### config.mk
export PLATFORM = ihp-sg13g2
export DESIGN_NAME = ucsbece154b_refill_assembler
export DESIGN_NICKNAME = d
export VERILOG_FILES = /design/src/rtl/ucsbece154b_refill_assembler.sv
export SDC_FILE = /design/constraint.sdc
export NUM_CORES = 1
export LEC_CHECK = 0
export ABC_AREA = 1
export BUFFER_PORTS_ARGS = -buffer_cell sg13g2_buf_2
export CELL_PAD_IN_SITES_DETAIL_PLACEMENT = 1
export CELL_PAD_IN_SITES_GLOBAL_PLACEMENT = 1
export CORE_MARGIN = 20
export CORE_UTILIZATION = 44
export DETAILED_ROUTE_END_ITERATION = 8
export PLACE_DENSITY = 0.91
export SETUP_SLACK_MARGIN = 0.02
export SLEW_MARGIN = 20
export SYNTH_ARGS = -nofsm -noshare
export SYNTH_HDL_FRONTEND = slang
export SYNTH_SLANG_ARGS = --single-unit
### constraint.sdc
create_clock -name clk_i -period 14.9 [get_ports clk_i]
set_clock_uncertainty 0.2 [all_clocks]
set_input_delay 4.47 -clock clk_i [delete_from_list [all_inputs] [get_ports clk_i]]
set_output_delay 4.47 -clock clk_i [all_outputs]
set_load 0.05 [all_outputs]
### src/rtl/ucsbece154b_refill_assembler.sv
// Cache-line refill assembler: pops BLOCK_WORDS words from the memory-response FIFO,
// forwards the requested word early, then hands the packed line to the cache.
module ucsbece154b_refill_assembler #(
    parameter int DATA_WIDTH  = 32,
    parameter int BLOCK_WORDS = 4,
    parameter int ADDR_WIDTH  = 32
) (
    input  logic                              clk_i,
    input  logic                              rst_i,
    input  logic                              req_valid_i,
    input  logic [ADDR_WIDTH-1:0]             req_addr_i,
    output logic                              req_ready_o,
    input  logic [DATA_WIDTH-1:0]             fifo_data_i,
    input  logic                              fifo_valid_i,
    output logic                              fifo_pop_o,
    output logic                              crit_valid_o,
    output logic [DATA_WIDTH-1:0]             crit_data_o,
    output logic                              line_valid_o,
    input  logic                              line_ready_i,
    output logic [ADDR_WIDTH-1:0]             line_addr_o,
    output logic [BLOCK_WORDS*DATA_WIDTH-1:0] line_data_o
);

    localparam int OFF_W = $clog2(BLOCK_WORDS);
    localparam logic [ADDR_WIDTH-1:0] OFF_MASK = ADDR_WIDTH'((64'd1 << (OFF_W + 2)) - 64'd1);
    localparam logic [OFF_W-1:0] LAST_WORD = OFF_W'(BLOCK_WORDS - 1);

    typedef enum logic [1:0] {IDLE, FILL, DONE} state_t;

    state_t                              state_q, state_d;
    logic [OFF_W-1:0]                    count_q, count_d;
    logic [OFF_W-1:0]                    offset_q, offset_d;
    logic [ADDR_WIDTH-1:0]               line_addr_q, line_addr_d;
    logic [BLOCK_WORDS*DATA_WIDTH-1:0]   line_data_q, line_data_d;
    logic                                line_valid_q, line_valid_d;
    logic                                crit_valid_q, crit_valid_d;
    logic [DATA_WIDTH-1:0]               crit_data_q, crit_data_d;
    logic                                pop;

    // Words only leave the FIFO while filling; DONE ignores a valid head word.
    assign pop = (state_q == FILL) && fifo_valid_i;

    always_comb begin
        state_d      = state_q;
        count_d      = count_q;
        offset_d     = offset_q;
        line_addr_d  = line_addr_q;
        line_data_d  = line_data_q;
        line_valid_d = line_valid_q;
        crit_valid_d = 1'b0;
        crit_data_d  = crit_data_q;
        case (state_q)
            IDLE: begin
                if (req_valid_i) begin
                    line_addr_d = req_addr_i & ~OFF_MASK;
                    offset_d    = req_addr_i[OFF_W+1:2];
                    count_d     = '0;
                    state_d     = FILL;
                end
            end
            FILL: begin
                if (pop) begin
                    line_data_d[count_q*DATA_WIDTH +: DATA_WIDTH] = fifo_data_i;
                    count_d = count_q + OFF_W'(1);
                    if (count_q == offset_q) begin
                        crit_valid_d = 1'b1;
                        crit_data_d  = fifo_data_i;
                    end
                    if (count_q == LAST_WORD) begin
                        line_valid_d = 1'b1;
                        state_d      = DONE;
                    end
                end
            end
            DONE: begin
                if (line_ready_i) begin
                    line_valid_d = 1'b0;
                    state_d      = IDLE;
                end
            end
            default: state_d = IDLE;
        endcase
    end

    always_ff @(posedge clk_i or posedge rst_i) begin
        if (rst_i) begin
            state_q      <= IDLE;
            count_q      <= '0;
            offset_q     <= '0;
            line_addr_q  <= '0;
            line_data_q  <= '0;
            line_valid_q <= 1'b0;
            crit_valid_q <= 1'b0;
            crit_data_q  <= '0;
        end else begin
            state_q      <= state_d;
            count_q      <= count_d;
            offset_q     <= offset_d;
            line_addr_q  <= line_addr_d;
            line_data_q  <= line_data_d;
            line_valid_q <= line_valid_d;
            crit_valid_q <= crit_valid_d;
            crit_data_q  <= crit_data_d;
        end
    end

    assign req_ready_o  = (state_q == IDLE);
    assign fifo_pop_o   = pop;
    assign crit_valid_o = crit_valid_q;
    assign crit_data_o  = crit_data_q;
    assign line_valid_o = line_valid_q;
    assign line_addr_o  = line_addr_q;
    assign line_data_o  = line_data_q;

endmodule
==> load_flow_metrics.sql, run 1 <==
INSERT INTO impl_metrics (metric_group, metric, value, unit) VALUES
('worst_setup_path', 'reg2reg_from', 'state_q[0]$_DFFE_PP0P_', ''),
('run_status', 'outcome', 'complete, but fails checks', ''),
('min_path', 'hold_path_startpoint', 'crit_data_o[21]$_DFFE_PP0P_', ''),
('synthesis', 'synthesis.area', '0.0142', 'mm2'),
('synthesis', 'yosys.area.top_type_share', '67.6', '%'),
('timing', 'post-route-period-util', '63.7', '%'),
('timing', 'worst_slack', '5410', 'ps'),
('pwr', 'seq_power_share', '45.2', '%'),
('grt', 'grt.overflow.total', '0', ''),
('pwr', 'vdd_drop_max', '1.02', 'mV'),
('place', 'count_of_port_buffers_added_during_placement', '258', ''),
('timing', 'post-route-min-period', '9490', 'ps'),
('finish', 'layout-drive-gt1-share', '30.0', '%'),
('timing', 'slew_headroom', '83.8', '%'),
('finish', 'finalNonFillerCells', '1046', ''),
('drt', 'detailedRoute.firstIterationViolations', '286', ''),
('synthesis', 'yosysWarningCount', '1', ''),
('clock_tree', 'clkSlewWorstSetupHoldPaths', '30', 'ps'),
('grt', 'grt_antenna_before_repair', '0', ''),
('finish', 'layout_commonest_cell', 'sg13g2_buf_2', ''),
('synthesis', 'synth-seq-cells', '196', ''),
('clock_tree', 'worstSkewPairLatency', '370', 'ps'),
('timing', 'maxClockFrequency', '0.105', 'GHz'),
('synthesis', 'synth_area_per_cell', '20.5', 'um2'),
('clock_tree', 'tritoncts', 'done', ''),
('floorplanning', 'tap-cell-count', '0', ''),
('grt', 'grt_start_max_net_pins', '17', ''),
('pwr', 'power.leakage', '854', 'nW'),
('drt', 'finalWirelength', '36000', 'um'),
('pwr', 'power.switching', '0.000915', 'W'),
('synthesis', 'ys_seq_area_share', '67.6', '%'),
('drt', 'dr.pass1.iters', '4', ''),
('floorplanning', 'floorplan.rows', '46', ''),
('pwr', 'power.share.clock', '18.9', '%'),
('worst_setup_path', 'worst_setup_path_end_kind', 'output pin', ''),
('grt', 'number_of_global_route_vias_before_repair', '6678', ''),
('min_path', 'min_path_type', 'flip-flop to flip-flop', ''),
('worst_setup_path', 'critical_path_top_delay_cell', 'sg13g2_buf_2', ''),
('clock_tree', 'clock_sink_count', '196', ''),
('place', 'detailed_place_hpwl', '28300', 'um'),
('worst_setup_path', 'path_max_fanout', '3', ''),
('clock_tree', 'tritoncts.num_buffers', '49', ''),
('floorplanning', 'start_util', '45.5', '%'),
('worst_setup_path', 'setup.reg_to_reg.worst_slack', '12590', 'ps'),
('floorplanning', 'io_pins', '265', ''),
('synthesis', 'synth_cell_types', '21', ''),
('pwr', 'power.share.combinational', '35.8', '%'),
('worst_setup_path', 'cp_data_required_time', '10230', 'ps'),
('place', 'place_inst', '993', ''),
('timing', 'rsz0062_at_grt', 'no', ''),
('clock_tree', 'number_of_buffers_inserted_to_repair_setup_after_cts', '0', ''),
('place', 'gp_routability_congestion', '0.585', ''),
('clock_tree', 'cts_buffer_depth', '3', ''),
('finish', 'combined_area_of_the_multi_input_logic_cells', '0.00366', 'mm2'),
('finish', 'antenna_cells_inserted', '0', ''),
('worst_setup_path', 'cp_common_cell', 'sg13g2_buf_2', ''),
('finish', 'area.sequential', '0.00960', 'mm2'),
('run_status', 'violations', 'fanout limit', ''),
('timing', 'worst-slew-pin-transition', '405', 'ps'),
('timing', 'finalHoldViolations', '0', ''),
('clock_tree', 'clockRootBuffer', 'sg13g2_buf_8', ''),
('drt', 'vias', '6142', ''),
('finish', 'design.final.nets', '1113', ''),
('synthesis', 'yosys.area.top_type', 'sg13g2_dfrbpq_1', ''),
('timing', 'fanout_violations', '1', ''),
('drt', 'via_per_inst', '5.87', ''),
('floorplanning', 'coreArea', '0.0312', 'mm2'),
('run', 'drv.max_cap_violation_count', '0', ''),
('grt', 'grt_use_total', '9.92', '%'),
('finish', 'layout.cells.most_common_list', 'sg13g2_buf_2 (258), sg13g2_dfrbpq_1 (196), sg13g2_nor2_1 (131)', ''),
('worst_setup_path', 'critical-path-max-stage-delay', '170', 'ps');
## cells by family after synthesis
logic type	Yosys count	share of synthesized area [%]
AOI/OAI and AO/OA	133	8.50
xor gates and xnor gates	3	0.306
buffers and inverters	86	6.64
DFF	196	67.6
muxes	30	3.83
other	1	0.0511
and+or+nand+nor	245	13.1
## synthesized netlist by cell type
| library cell | n |
|---|---|
| sg13g2_inv_4 | 1 |
| sg13g2_dfrbpq_1 | 196 |
| sg13g2_tielo | 1 |
| sg13g2_xor2_1 | 1 |
| sg13g2_nor2b_2 | 1 |
| sg13g2_buf_8 | 14 |
| sg13g2_nand2_1 | 73 |
| sg13g2_inv_1 | 38 |
| sg13g2_nand2_2 | 1 |
| sg13g2_buf_2 | 6 |
| sg13g2_a22oi_1 | 1 |
| sg13g2_buf_1 | 7 |
| sg13g2_nand3_1 | 34 |
| sg13g2_buf_4 | 20 |
| sg13g2_nand2b_1 | 1 |
| sg13g2_a21oi_1 | 129 |
| sg13g2_mux2_1 | 30 |
| sg13g2_nor2_1 | 131 |
| sg13g2_xnor2_1 | 2 |
| sg13g2_nor2_2 | 4 |
| sg13g2_o21ai_1 | 3 |
## worst max-delay path, delay by kind of cell
family / cells / cell delay [ps]
buffers and inverters: 2 / 230
and+or+nand+nor: 1 / 120
## area by class of cell
cell class	count	area share [%]
sequential	196	53.4
multi-input combinational	411	20.3
timing repair buffer	343	16.4
clock buffer	49	8.36
inverter	39	1.21
tie	4	0.161
clock inverter	4	0.121
## flip-flops by register name (all words and copies together) (netlist names)
| signal | count |
|---|---|
| line_addr_o | 28 |
| offset_q | 2 |
| line_data_o | 128 |
| crit_valid_o | 1 |
| line_valid_o | 1 |
| count_q | 2 |
| crit_data_o | 32 |
| state_q | 2 |
## power by group through the flow
| stage | clock network, W | registers, W | logic [W] |
|---|---|---|---|
| CTS | 0.000484 | 0.00115 | 0.000920 |
| detailed placement | 0 | 0.00115 | 0.000915 |
| global placement | 0 | 0.00114 | 0.000886 |
| finish | 0.000480 | 0.00115 | 0.000908 |
| global route | 0.000506 | 0.00116 | 0.000969 |
| floorplan | 0 | 0.00154 | 0.000233 |
## per-stage QoR
step           total power, W  utilization (%)  area [um2]  hold slack [ps]
4_1_cts               0.00255             57.6       18000             86.2
6_report              0.00253             57.6       18000             86.7
3_5_place_dp          0.00206             52.8       16500             77.5
5_1_grt               0.00264             57.6       18000             97.8
2_1_floorplan         0.00177                -       14200              107
3_3_place_gp          0.00203             52.8       16500             75.0
## per-layer routing
metal	up-vias	GRT usage, %	wire length (um)
Metal2	2915	25.4	19400
Metal4	2	0.101	867
Metal3	106	15.3	15700
Metal1	3119	-	-
Metal5	-	0	0
## worst paths after layout
path / to / depth (start not counted)
max: fifo_pop_o / 3
min: crit_data_o[21]$_DFFE_PP0P_ / 2
max reg2reg: line_data_o[80]$_DFFE_PP0P_ / 9
min reg2reg: crit_data_o[21]$_DFFE_PP0P_ / 2
max in group asynchronous: line_data_o[17]$_DFFE_PP0P_ / 9
min in group asynchronous: crit_data_o[2]$_DFFE_PP0P_ / 2
Note: power is estimated with default switching activity, not from simulation.
==> run 2: changes to the inputs <==
--- a/config.mk
+++ b/config.mk
@@ -10,9 +10,9 @@
 export CELL_PAD_IN_SITES_DETAIL_PLACEMENT = 1
 export CELL_PAD_IN_SITES_GLOBAL_PLACEMENT = 1
 export CORE_MARGIN = 20
-export CORE_UTILIZATION = 44
+export CORE_UTILIZATION = 37
 export DETAILED_ROUTE_END_ITERATION = 8
-export PLACE_DENSITY = 0.91
+export PLACE_DENSITY = 0.82
 export SETUP_SLACK_MARGIN = 0.02
 export SLEW_MARGIN = 20
 export SYNTH_ARGS = -nofsm -noshare
==> constraint.sdc (replaced) <==
create_clock -name clk_i -period 8.65 [get_ports clk_i]
set_clock_uncertainty 0.2 [all_clocks]
set_input_delay 2.595 -clock clk_i [delete_from_list [all_inputs] [get_ports clk_i]]
set_output_delay 2.595 -clock clk_i [all_outputs]
set_load 0.05 [all_outputs]
==> load_flow_metrics.sql, run 2 (same netlist as run 1, synthesis figures left out) <==
INSERT INTO impl_metrics (metric_group, metric, value, unit) VALUES
('timing', 'worst-slew-pin-transition', '373', 'ps'),
('finish', 'layout.cells.most_common_list', 'sg13g2_buf_2 (258), sg13g2_dfrbpq_1 (196), sg13g2_nor2_1 (131)', ''),
('clock_tree', 'hold_fix_buffers_at_cts', '0', ''),
('run', 'drv.max_cap_violation_count', '0', ''),
('clock_tree', 'worstSkewPairLatency', '370', 'ps'),
('floorplanning', 'die_w', '236', 'um'),
('floorplanning', 'floorplan.rows', '51', ''),
('drt', 'detailedRoute.firstIterationViolations', '261', ''),
('clock_tree', 'clock_sink_count', '196', ''),
('timing', 'post-route-period-util', '66.5', '%'),
('finish', 'area.growth.synth_to_final', '26.7', '%'),
('clock_tree', 'htreeDepth', '5', ''),
('worst_setup_path', 'cp_common_cell', 'sg13g2_buf_2', ''),
('worst_setup_path', 'path_max_fanout', '3', ''),
('run_status', 'violations', 'fanout limit', ''),
('timing', 'slew_viol_final', '0', ''),
('grt', 'grt_use_total', '8.48', '%'),
('worst_setup_path', 'worst-setup-path-type', 'primary input to output pin', ''),
('grt', 'grt.overflow.total', '0', ''),
('drt', 'finalWirelength', '35800', 'um'),
('worst_setup_path', 'path_delay_family', 'buffers and inverters', ''),
('pwr', 'power.leakage', '1260', 'nW'),
('drt', 'vias', '5965', ''),
('clock_tree', 'clockRootBuffer', 'sg13g2_buf_8', ''),
('finish', 'design.final.nets', '1116', ''),
('floorplanning', 'dieHeight', '236', 'um'),
('grt', 'grt_start_max_net_pins', '17', ''),
('timing', 'hold-worst-slack', '84.8', 'ps'),
('finish', 'antenna_cells_inserted', '0', ''),
('drt', 'dr.pass1.iters', '4', ''),
('timing', 'post-route-min-period', '5750', 'ps'),
('floorplanning', 'floorplan.die_area', '0.0557', 'mm2'),
('worst_setup_path', 'cp_data_required_time', '5860', 'ps'),
('drt', 'drt-wirelength-per-cell', '34.1', 'um'),
('timing', 'setup-violations-final', '0', ''),
('timing', 'rsz0062_at_grt', 'no', ''),
('drt', 'drc_errors', '0', ''),
('worst_setup_path', 'arrival_time_of_data_at_the_critical_path_endpoint', '2960', 'ps'),
('run_status', 'outcome', 'complete, but fails checks', ''),
('timing', 'maxClockFrequency', '0.174', 'GHz'),
('grt', 'number_of_global_route_vias_before_repair', '6557', ''),
('drt', 'via_per_inst', '5.69', ''),
('timing', 'fin_setup_tns', '0', 'ps'),
('finish', 'largest_reg_flops', '128', ''),
('finish', 'layout-drive-gt1-share', '29.9', '%'),
('worst_setup_path', 'critical_path_buf_inv_count', '2', ''),
('timing', 'fanout_violations', '1', ''),
('worst_setup_path', 'critical_path_startpoint_category', 'primary input', ''),
('pwr', 'vdd_drop_max', '3.00', 'mV'),
('timing', 'finalHoldViolations', '0', ''),
('worst_setup_path', 'critical_path_top_delay_cell', 'sg13g2_buf_2', ''),
('min_path', 'min_path_type', 'flip-flop to flip-flop', ''),
('floorplanning', 'start_util', '37.6', '%'),
('place', 'detailed_place_hpwl', '28300', 'um'),
('floorplanning', 'coreArea', '0.0378', 'mm2'),
('clock_tree', 'cts.repair.resized', '0', ''),
('clock_tree', 'number_of_buffers_inserted_to_repair_setup_after_cts', '0', ''),
('pwr', 'power-per-cell-area', '242', 'mW/mm2'),
('place', 'count_of_port_buffers_added_during_placement', '258', ''),
('place', 'gp_routability_congestion', '0.579', ''),
('worst_setup_path', 'critical-path-max-stage-delay', '180', 'ps'),
('clock_tree', 'clkSlewWorstSetupHoldPaths', '30', 'ps'),
('grt', 'grt_first_pass_wirelength', '52400', 'um'),
('finish', 'layout_commonest_cell', 'sg13g2_buf_2', ''),
('worst_setup_path', 'crit_path_cell_trace', 'buf_2, nor2b_2, buf_2', ''),
('drt', 'antenna_violating_nets_post_route', '0', ''),
('grt', 'grt_antenna_before_repair', '0', ''),
('floorplanning', 'io_pins', '265', ''),
('timing', 'slew_headroom', '85.1', '%'),
('worst_setup_path', 'worst_setup_path_end_kind', 'output pin', ''),
('clock_tree', 'tritoncts', 'done', ''),
('floorplanning', 'tap-cell-count', '0', ''),
('clock_tree', 'tritoncts.num_buffers', '49', ''),
('clock_tree', 'cts_buffer_depth', '3', '');
==> run 2: cell count changes in the layout (fill, tap and decap cells not counted), sizes merged <==
cell / delta
buf: +3
==> run 2: per-stage QoR <==
stage,total power [W],instances,utilization (%),area [um2],worst slack [ps]
after floorplan,0.00305,697,-,14200,2320
after global placement,0.00349,996,43.7,16500,2890
after detailed placement,0.00354,996,43.7,16500,2890
after CTS,0.00439,1049,47.7,18000,2890
after global routing,0.00454,1049,47.7,18000,2870
final,0.00435,1049,47.7,18000,2900
==> run 2: worst paths after layout <==
check	from	endpoint	slack (ps)	cells after the start
setup / recovery	fifo_valid_i	fifo_pop_o	2900	3
hold / removal	crit_data_o[11]$_DFFE_PP0P_	crit_data_o[11]$_DFFE_PP0P_	80	2
setup reg to reg	state_q[0]$_DFFE_PP0P_	line_data_o[48]$_DFFE_PP0P_	6610	8
hold reg to reg	crit_data_o[11]$_DFFE_PP0P_	crit_data_o[11]$_DFFE_PP0P_	80	2
max in group asynchronous	rst_i	line_data_o[49]$_DFFE_PP0P_	4500	8
min in group asynchronous	rst_i	line_addr_o[20]$_DFFE_PP0P_	2500	3
==> run 2: power by group <==
part / total, W / internal, W / switching [W]
Combinational: 0.00155 / 0.000418 / 0.00113
Sequential: 0.00197 / 0.00182 / 0.000151
Clock: 0.000834 / 0.000550 / 0.000283
Total: 0.00435 / 0.00279 / 0.00157
==> run 2: tightest hold or removal path, cell delays in order (launching register included) <==
cell and delay (ps):
sg13g2_dfrbpq_1 170, sg13g2_nand2_1 40, sg13g2_nand2_1 40
==> run 2: layout make-up <==
class / count / area [um2]
timing repair buffer: 346 / 2980
fill: 2475 / 19700
tie: 4 / 29.0
sequential: 196 / 9600
clock buffer: 49 / 1500
inverter: 39 / 218
multi-input combinational: 411 / 3660
clock inverter: 4 / 21.8
==> run 2: layer usage <==
metal | vias up | part of all wire, % | GRT usage (%) | routed length (um)
Metal1 | 3127 | - | - | -
Metal2 | 2790 | 54 | 21.3 | 19400
Metal3 | 48 | 45 | 13.3 | 15900
Metal4 | 0 | 1.2 | 0.134 | 417
Metal5 | - | 0 | 0 | 0
==> run 3: changes to the inputs <==
--- a/config.mk
+++ b/config.mk
@@ -10,9 +10,9 @@
 export CELL_PAD_IN_SITES_DETAIL_PLACEMENT = 1
 export CELL_PAD_IN_SITES_GLOBAL_PLACEMENT = 1
 export CORE_MARGIN = 20
-export CORE_UTILIZATION = 37
+export CORE_UTILIZATION = 41
 export DETAILED_ROUTE_END_ITERATION = 8
-export PLACE_DENSITY = 0.82
+export PLACE_DENSITY = 0.86
 export SETUP_SLACK_MARGIN = 0.02
 export SLEW_MARGIN = 20
 export SYNTH_ARGS = -nofsm -noshare
==> constraint.sdc (replaced) <==
create_clock -name clk_i -period 5.5 [get_ports clk_i]
set_clock_uncertainty 0.2 [all_clocks]
set_input_delay 1.65 -clock clk_i [delete_from_list [all_inputs] [get_ports clk_i]]
set_output_delay 1.65 -clock clk_i [all_outputs]
set_load 0.05 [all_outputs]
==> load_flow_metrics.sql, run 3 (same netlist as run 1, synthesis figures left out) <==
INSERT INTO impl_metrics (metric_group, metric, value, unit) VALUES
('drt', 'drt-wirelength-per-cell', '33.7', 'um'),
('grt', 'number_of_global_route_vias_before_repair', '6700', ''),
('drt', 'dr.pass1.iters', '4', ''),
('clock_tree', 'htreeDepth', '5', ''),
('timing', 'post-route-period-util', '69.9', '%'),
('grt', 'grt_start_max_net_pins', '17', ''),
('floorplanning', 'io_pins', '265', ''),
('pwr', 'power.share.combinational', '35.8', '%'),
('place', 'place_inst', '997', ''),
('timing', 'maxClockFrequency', '0.260', 'GHz'),
('timing', 'finalHoldViolations', '0', ''),
('pwr', 'power-per-cell-area', '380', 'mW/mm2'),
('grt', 'grt.overflow.total', '0', ''),
('floorplanning', 'start_util', '42.2', '%'),
('worst_setup_path', 'critical_path_buf_inv_count', '2', ''),
('place', 'detailed_place_hpwl', '27800', 'um'),
('worst_setup_path', 'worst-setup-path-type', 'primary input to output pin', ''),
('drt', 'via_per_inst', '5.81', ''),
('timing', 'fin_setup_tns', '0', 'ps'),
('worst_setup_path', 'cp_common_cell', 'sg13g2_buf_2', ''),
('timing', 'worst_slack', '1650', 'ps'),
('floorplanning', 'die_w', '226', 'um'),
('place', 'gp_routability_congestion', '0.578', ''),
('finish', 'post-route-util', '53.5', '%'),
('worst_setup_path', 'critical-path-max-stage-delay', '170', 'ps'),
('clock_tree', 'clockRootBuffer', 'sg13g2_buf_8', ''),
('clock_tree', 'tritoncts', 'done', ''),
('worst_setup_path', 'crit_path_cell_trace', 'buf_2, nor2b_2, buf_2', ''),
('worst_setup_path', 'cp_data_required_time', '3650', 'ps'),
('pwr', 'vdd_drop_max', '4.92', 'mV'),
('pwr', 'internal_power', '0.00438', 'W'),
('clock_tree', 'tritoncts.num_buffers', '49', ''),
('worst_setup_path', 'critical_path_startpoint_category', 'primary input', ''),
('pwr', 'power.leakage', '1010', 'nW'),
('timing', 'post-route-min-period', '3850', 'ps'),
('clock_tree', 'cts.repair.resized', '0', ''),
('worst_setup_path', 'crit_start', 'fifo_valid_i', ''),
('timing', 'slew_headroom', '79.9', '%'),
('place', 'pre_cts_ws', '1650', 'ps'),
('pwr', 'power.switching', '0.00247', 'W'),
('worst_setup_path', 'path_delay_family', 'buffers and inverters', ''),
('run', 'drv.max_cap_violation_count', '0', ''),
('timing', 'fanout_violations', '1', ''),
('worst_setup_path', 'arrival_time_of_data_at_the_critical_path_endpoint', '2000', 'ps'),
('drt', 'antenna_violating_nets_post_route', '0', ''),
('finish', 'finalNonFillerCells', '1050', ''),
('min_path', 'hold_path_startpoint', 'crit_data_o[11]$_DFFE_PP0P_', ''),
('finish', 'largest_reg_flops', '128', ''),
('clock_tree', 'clock_sink_count', '196', ''),
('clock_tree', 'hold_fix_buffers_at_cts', '0', ''),
('timing', 'rsz0062_at_grt', 'no', ''),
('timing', 'worst-slew-pin-transition', '503', 'ps'),
('worst_setup_path', 'reg2reg_from', 'state_q[0]$_DFFE_PP0P_', ''),
('finish', 'design.final.nets', '1117', ''),
('worst_setup_path', 'worst_setup_path_end_kind', 'output pin', ''),
('floorplanning', 'tap-cell-count', '0', ''),
('pwr', 'sw_frac_of_total', '36.0', '%'),
('run_status', 'outcome', 'complete, but fails checks', ''),
('worst_setup_path', 'critical_path_top_delay_cell', 'sg13g2_buf_2', ''),
('clock_tree', 'clkSlewWorstSetupHoldPaths', '30', 'ps'),
('grt', 'grt_antenna_before_repair', '0', ''),
('run_status', 'violations', 'fanout limit', ''),
('timing', 'setup-violations-final', '0', ''),
('floorplanning', 'coreArea', '0.0337', 'mm2'),
('min_path', 'min_path_type', 'flip-flop to flip-flop', ''),
('drt', 'drc_errors', '0', ''),
('grt', 'grt_first_pass_wirelength', '52200', 'um'),
('clock_tree', 'worstSkewPairLatency', '370', 'ps'),
('pwr', 'seq_power_share', '45.2', '%'),
('grt', 'grt_use_total', '9.07', '%'),
('timing', 'slew_viol_final', '0', ''),
('pwr', 'power.share.clock', '19.0', '%'),
('pwr', 'p_total', '0.00685', 'W'),
('worst_setup_path', 'path_max_fanout', '3', ''),
('floorplanning', 'floorplan.rows', '48', ''),
('finish', 'layout.cells.most_common_list', 'sg13g2_buf_2 (258), sg13g2_dfrbpq_1 (196), sg13g2_nor2_1 (131)', ''),
('place', 'count_of_port_buffers_added_during_placement', '258', ''),
('clock_tree', 'number_of_buffers_inserted_to_repair_setup_after_cts', '0', ''),
('floorplanning', 'dieHeight', '226', 'um'),
('clock_tree', 'cts_buffer_depth', '3', ''),
('floorplanning', 'floorplan.die_area', '0.0512', 'mm2'),
('finish', 'area.growth.synth_to_final', '26.8', '%'),
('finish', 'antenna_cells_inserted', '0', ''),
('drt', 'vias', '6102', ''),
('finish', 'layout_commonest_cell', 'sg13g2_buf_2', ''),
('drt', 'finalWirelength', '35400', 'um'),
('finish', 'layout-drive-gt1-share', '29.9', '%'),
('drt', 'detailedRoute.firstIterationViolations', '185', '');
## run 3: cell types whose count changed in the layout (fill, tap and decap cells not counted)
cell / delta
sg13g2_buf_1: +1
## run 3: final timing paths
check / endpoint / slack [ps] / depth (start not counted)
max: fifo_pop_o / 1650 / 3
min: crit_data_o[11]$_DFFE_PP0P_ / 90 / 2
max reg2reg: line_data_o[82]$_DFFE_PP0P_ / 3370 / 8
min reg2reg: crit_data_o[11]$_DFFE_PP0P_ / 90 / 2
max in group asynchronous: crit_data_o[21]$_DFFE_PP0P_ / 2650 / 6
min in group asynchronous: crit_data_o[5]$_DFFE_PP0P_ / 1600 / 3
## run 3: metal layers
| layer | GRT usage (%) | up-vias | wire length, um |
|---|---|---|---|
| Metal1 | - | 3128 | - |
| Metal2 | 22.7 | 2931 | 19300 |
| Metal3 | 14.5 | 43 | 15800 |
| Metal4 | 0 | 0 | 221 |
| Metal5 | 0 | - | 0 |
## run 3: worst reg2reg max path: stages, from the launching register on
cell             delay, ps
sg13g2_dfrbpq_1        200
sg13g2_nand3_1         320
sg13g2_nor2_1          380
sg13g2_buf_1           230
sg13g2_buf_1           170
sg13g2_buf_1           170
sg13g2_buf_1           190
sg13g2_nor2_1           70
sg13g2_a21oi_1          60
## run 3: metrics by stage
step           instance area, um2  hold WS (ps)
6_report                    18000          85.7
5_1_grt                     18000           101
4_1_cts                     18000          86.4
2_1_floorplan               14200           107
3_5_place_dp                16500          77.5
3_3_place_gp                16500          74.5
## run 3: cell type report
class	count	area, um2
fillers	2156	15700
repair buffers	347	2990
inverters	39	218
tie cells	4	29.0
clock inverters	4	21.8
clock buffers	49	1500
flip-flops and latches	196	9600
multi-input cells	411	3660
## run 3: power groups by stage
stage | sequential, W | clock, W | combinational, W
after global routing | 0.00315 | 0.00137 | 0.00262
after global placement | 0.00309 | 0 | 0.00241
final | 0.00310 | 0.00130 | 0.00246
after floorplan | 0.00417 | 0 | 0.000630
after detailed placement | 0.00311 | 0 | 0.00247
after CTS | 0.00310 | 0.00131 | 0.00249
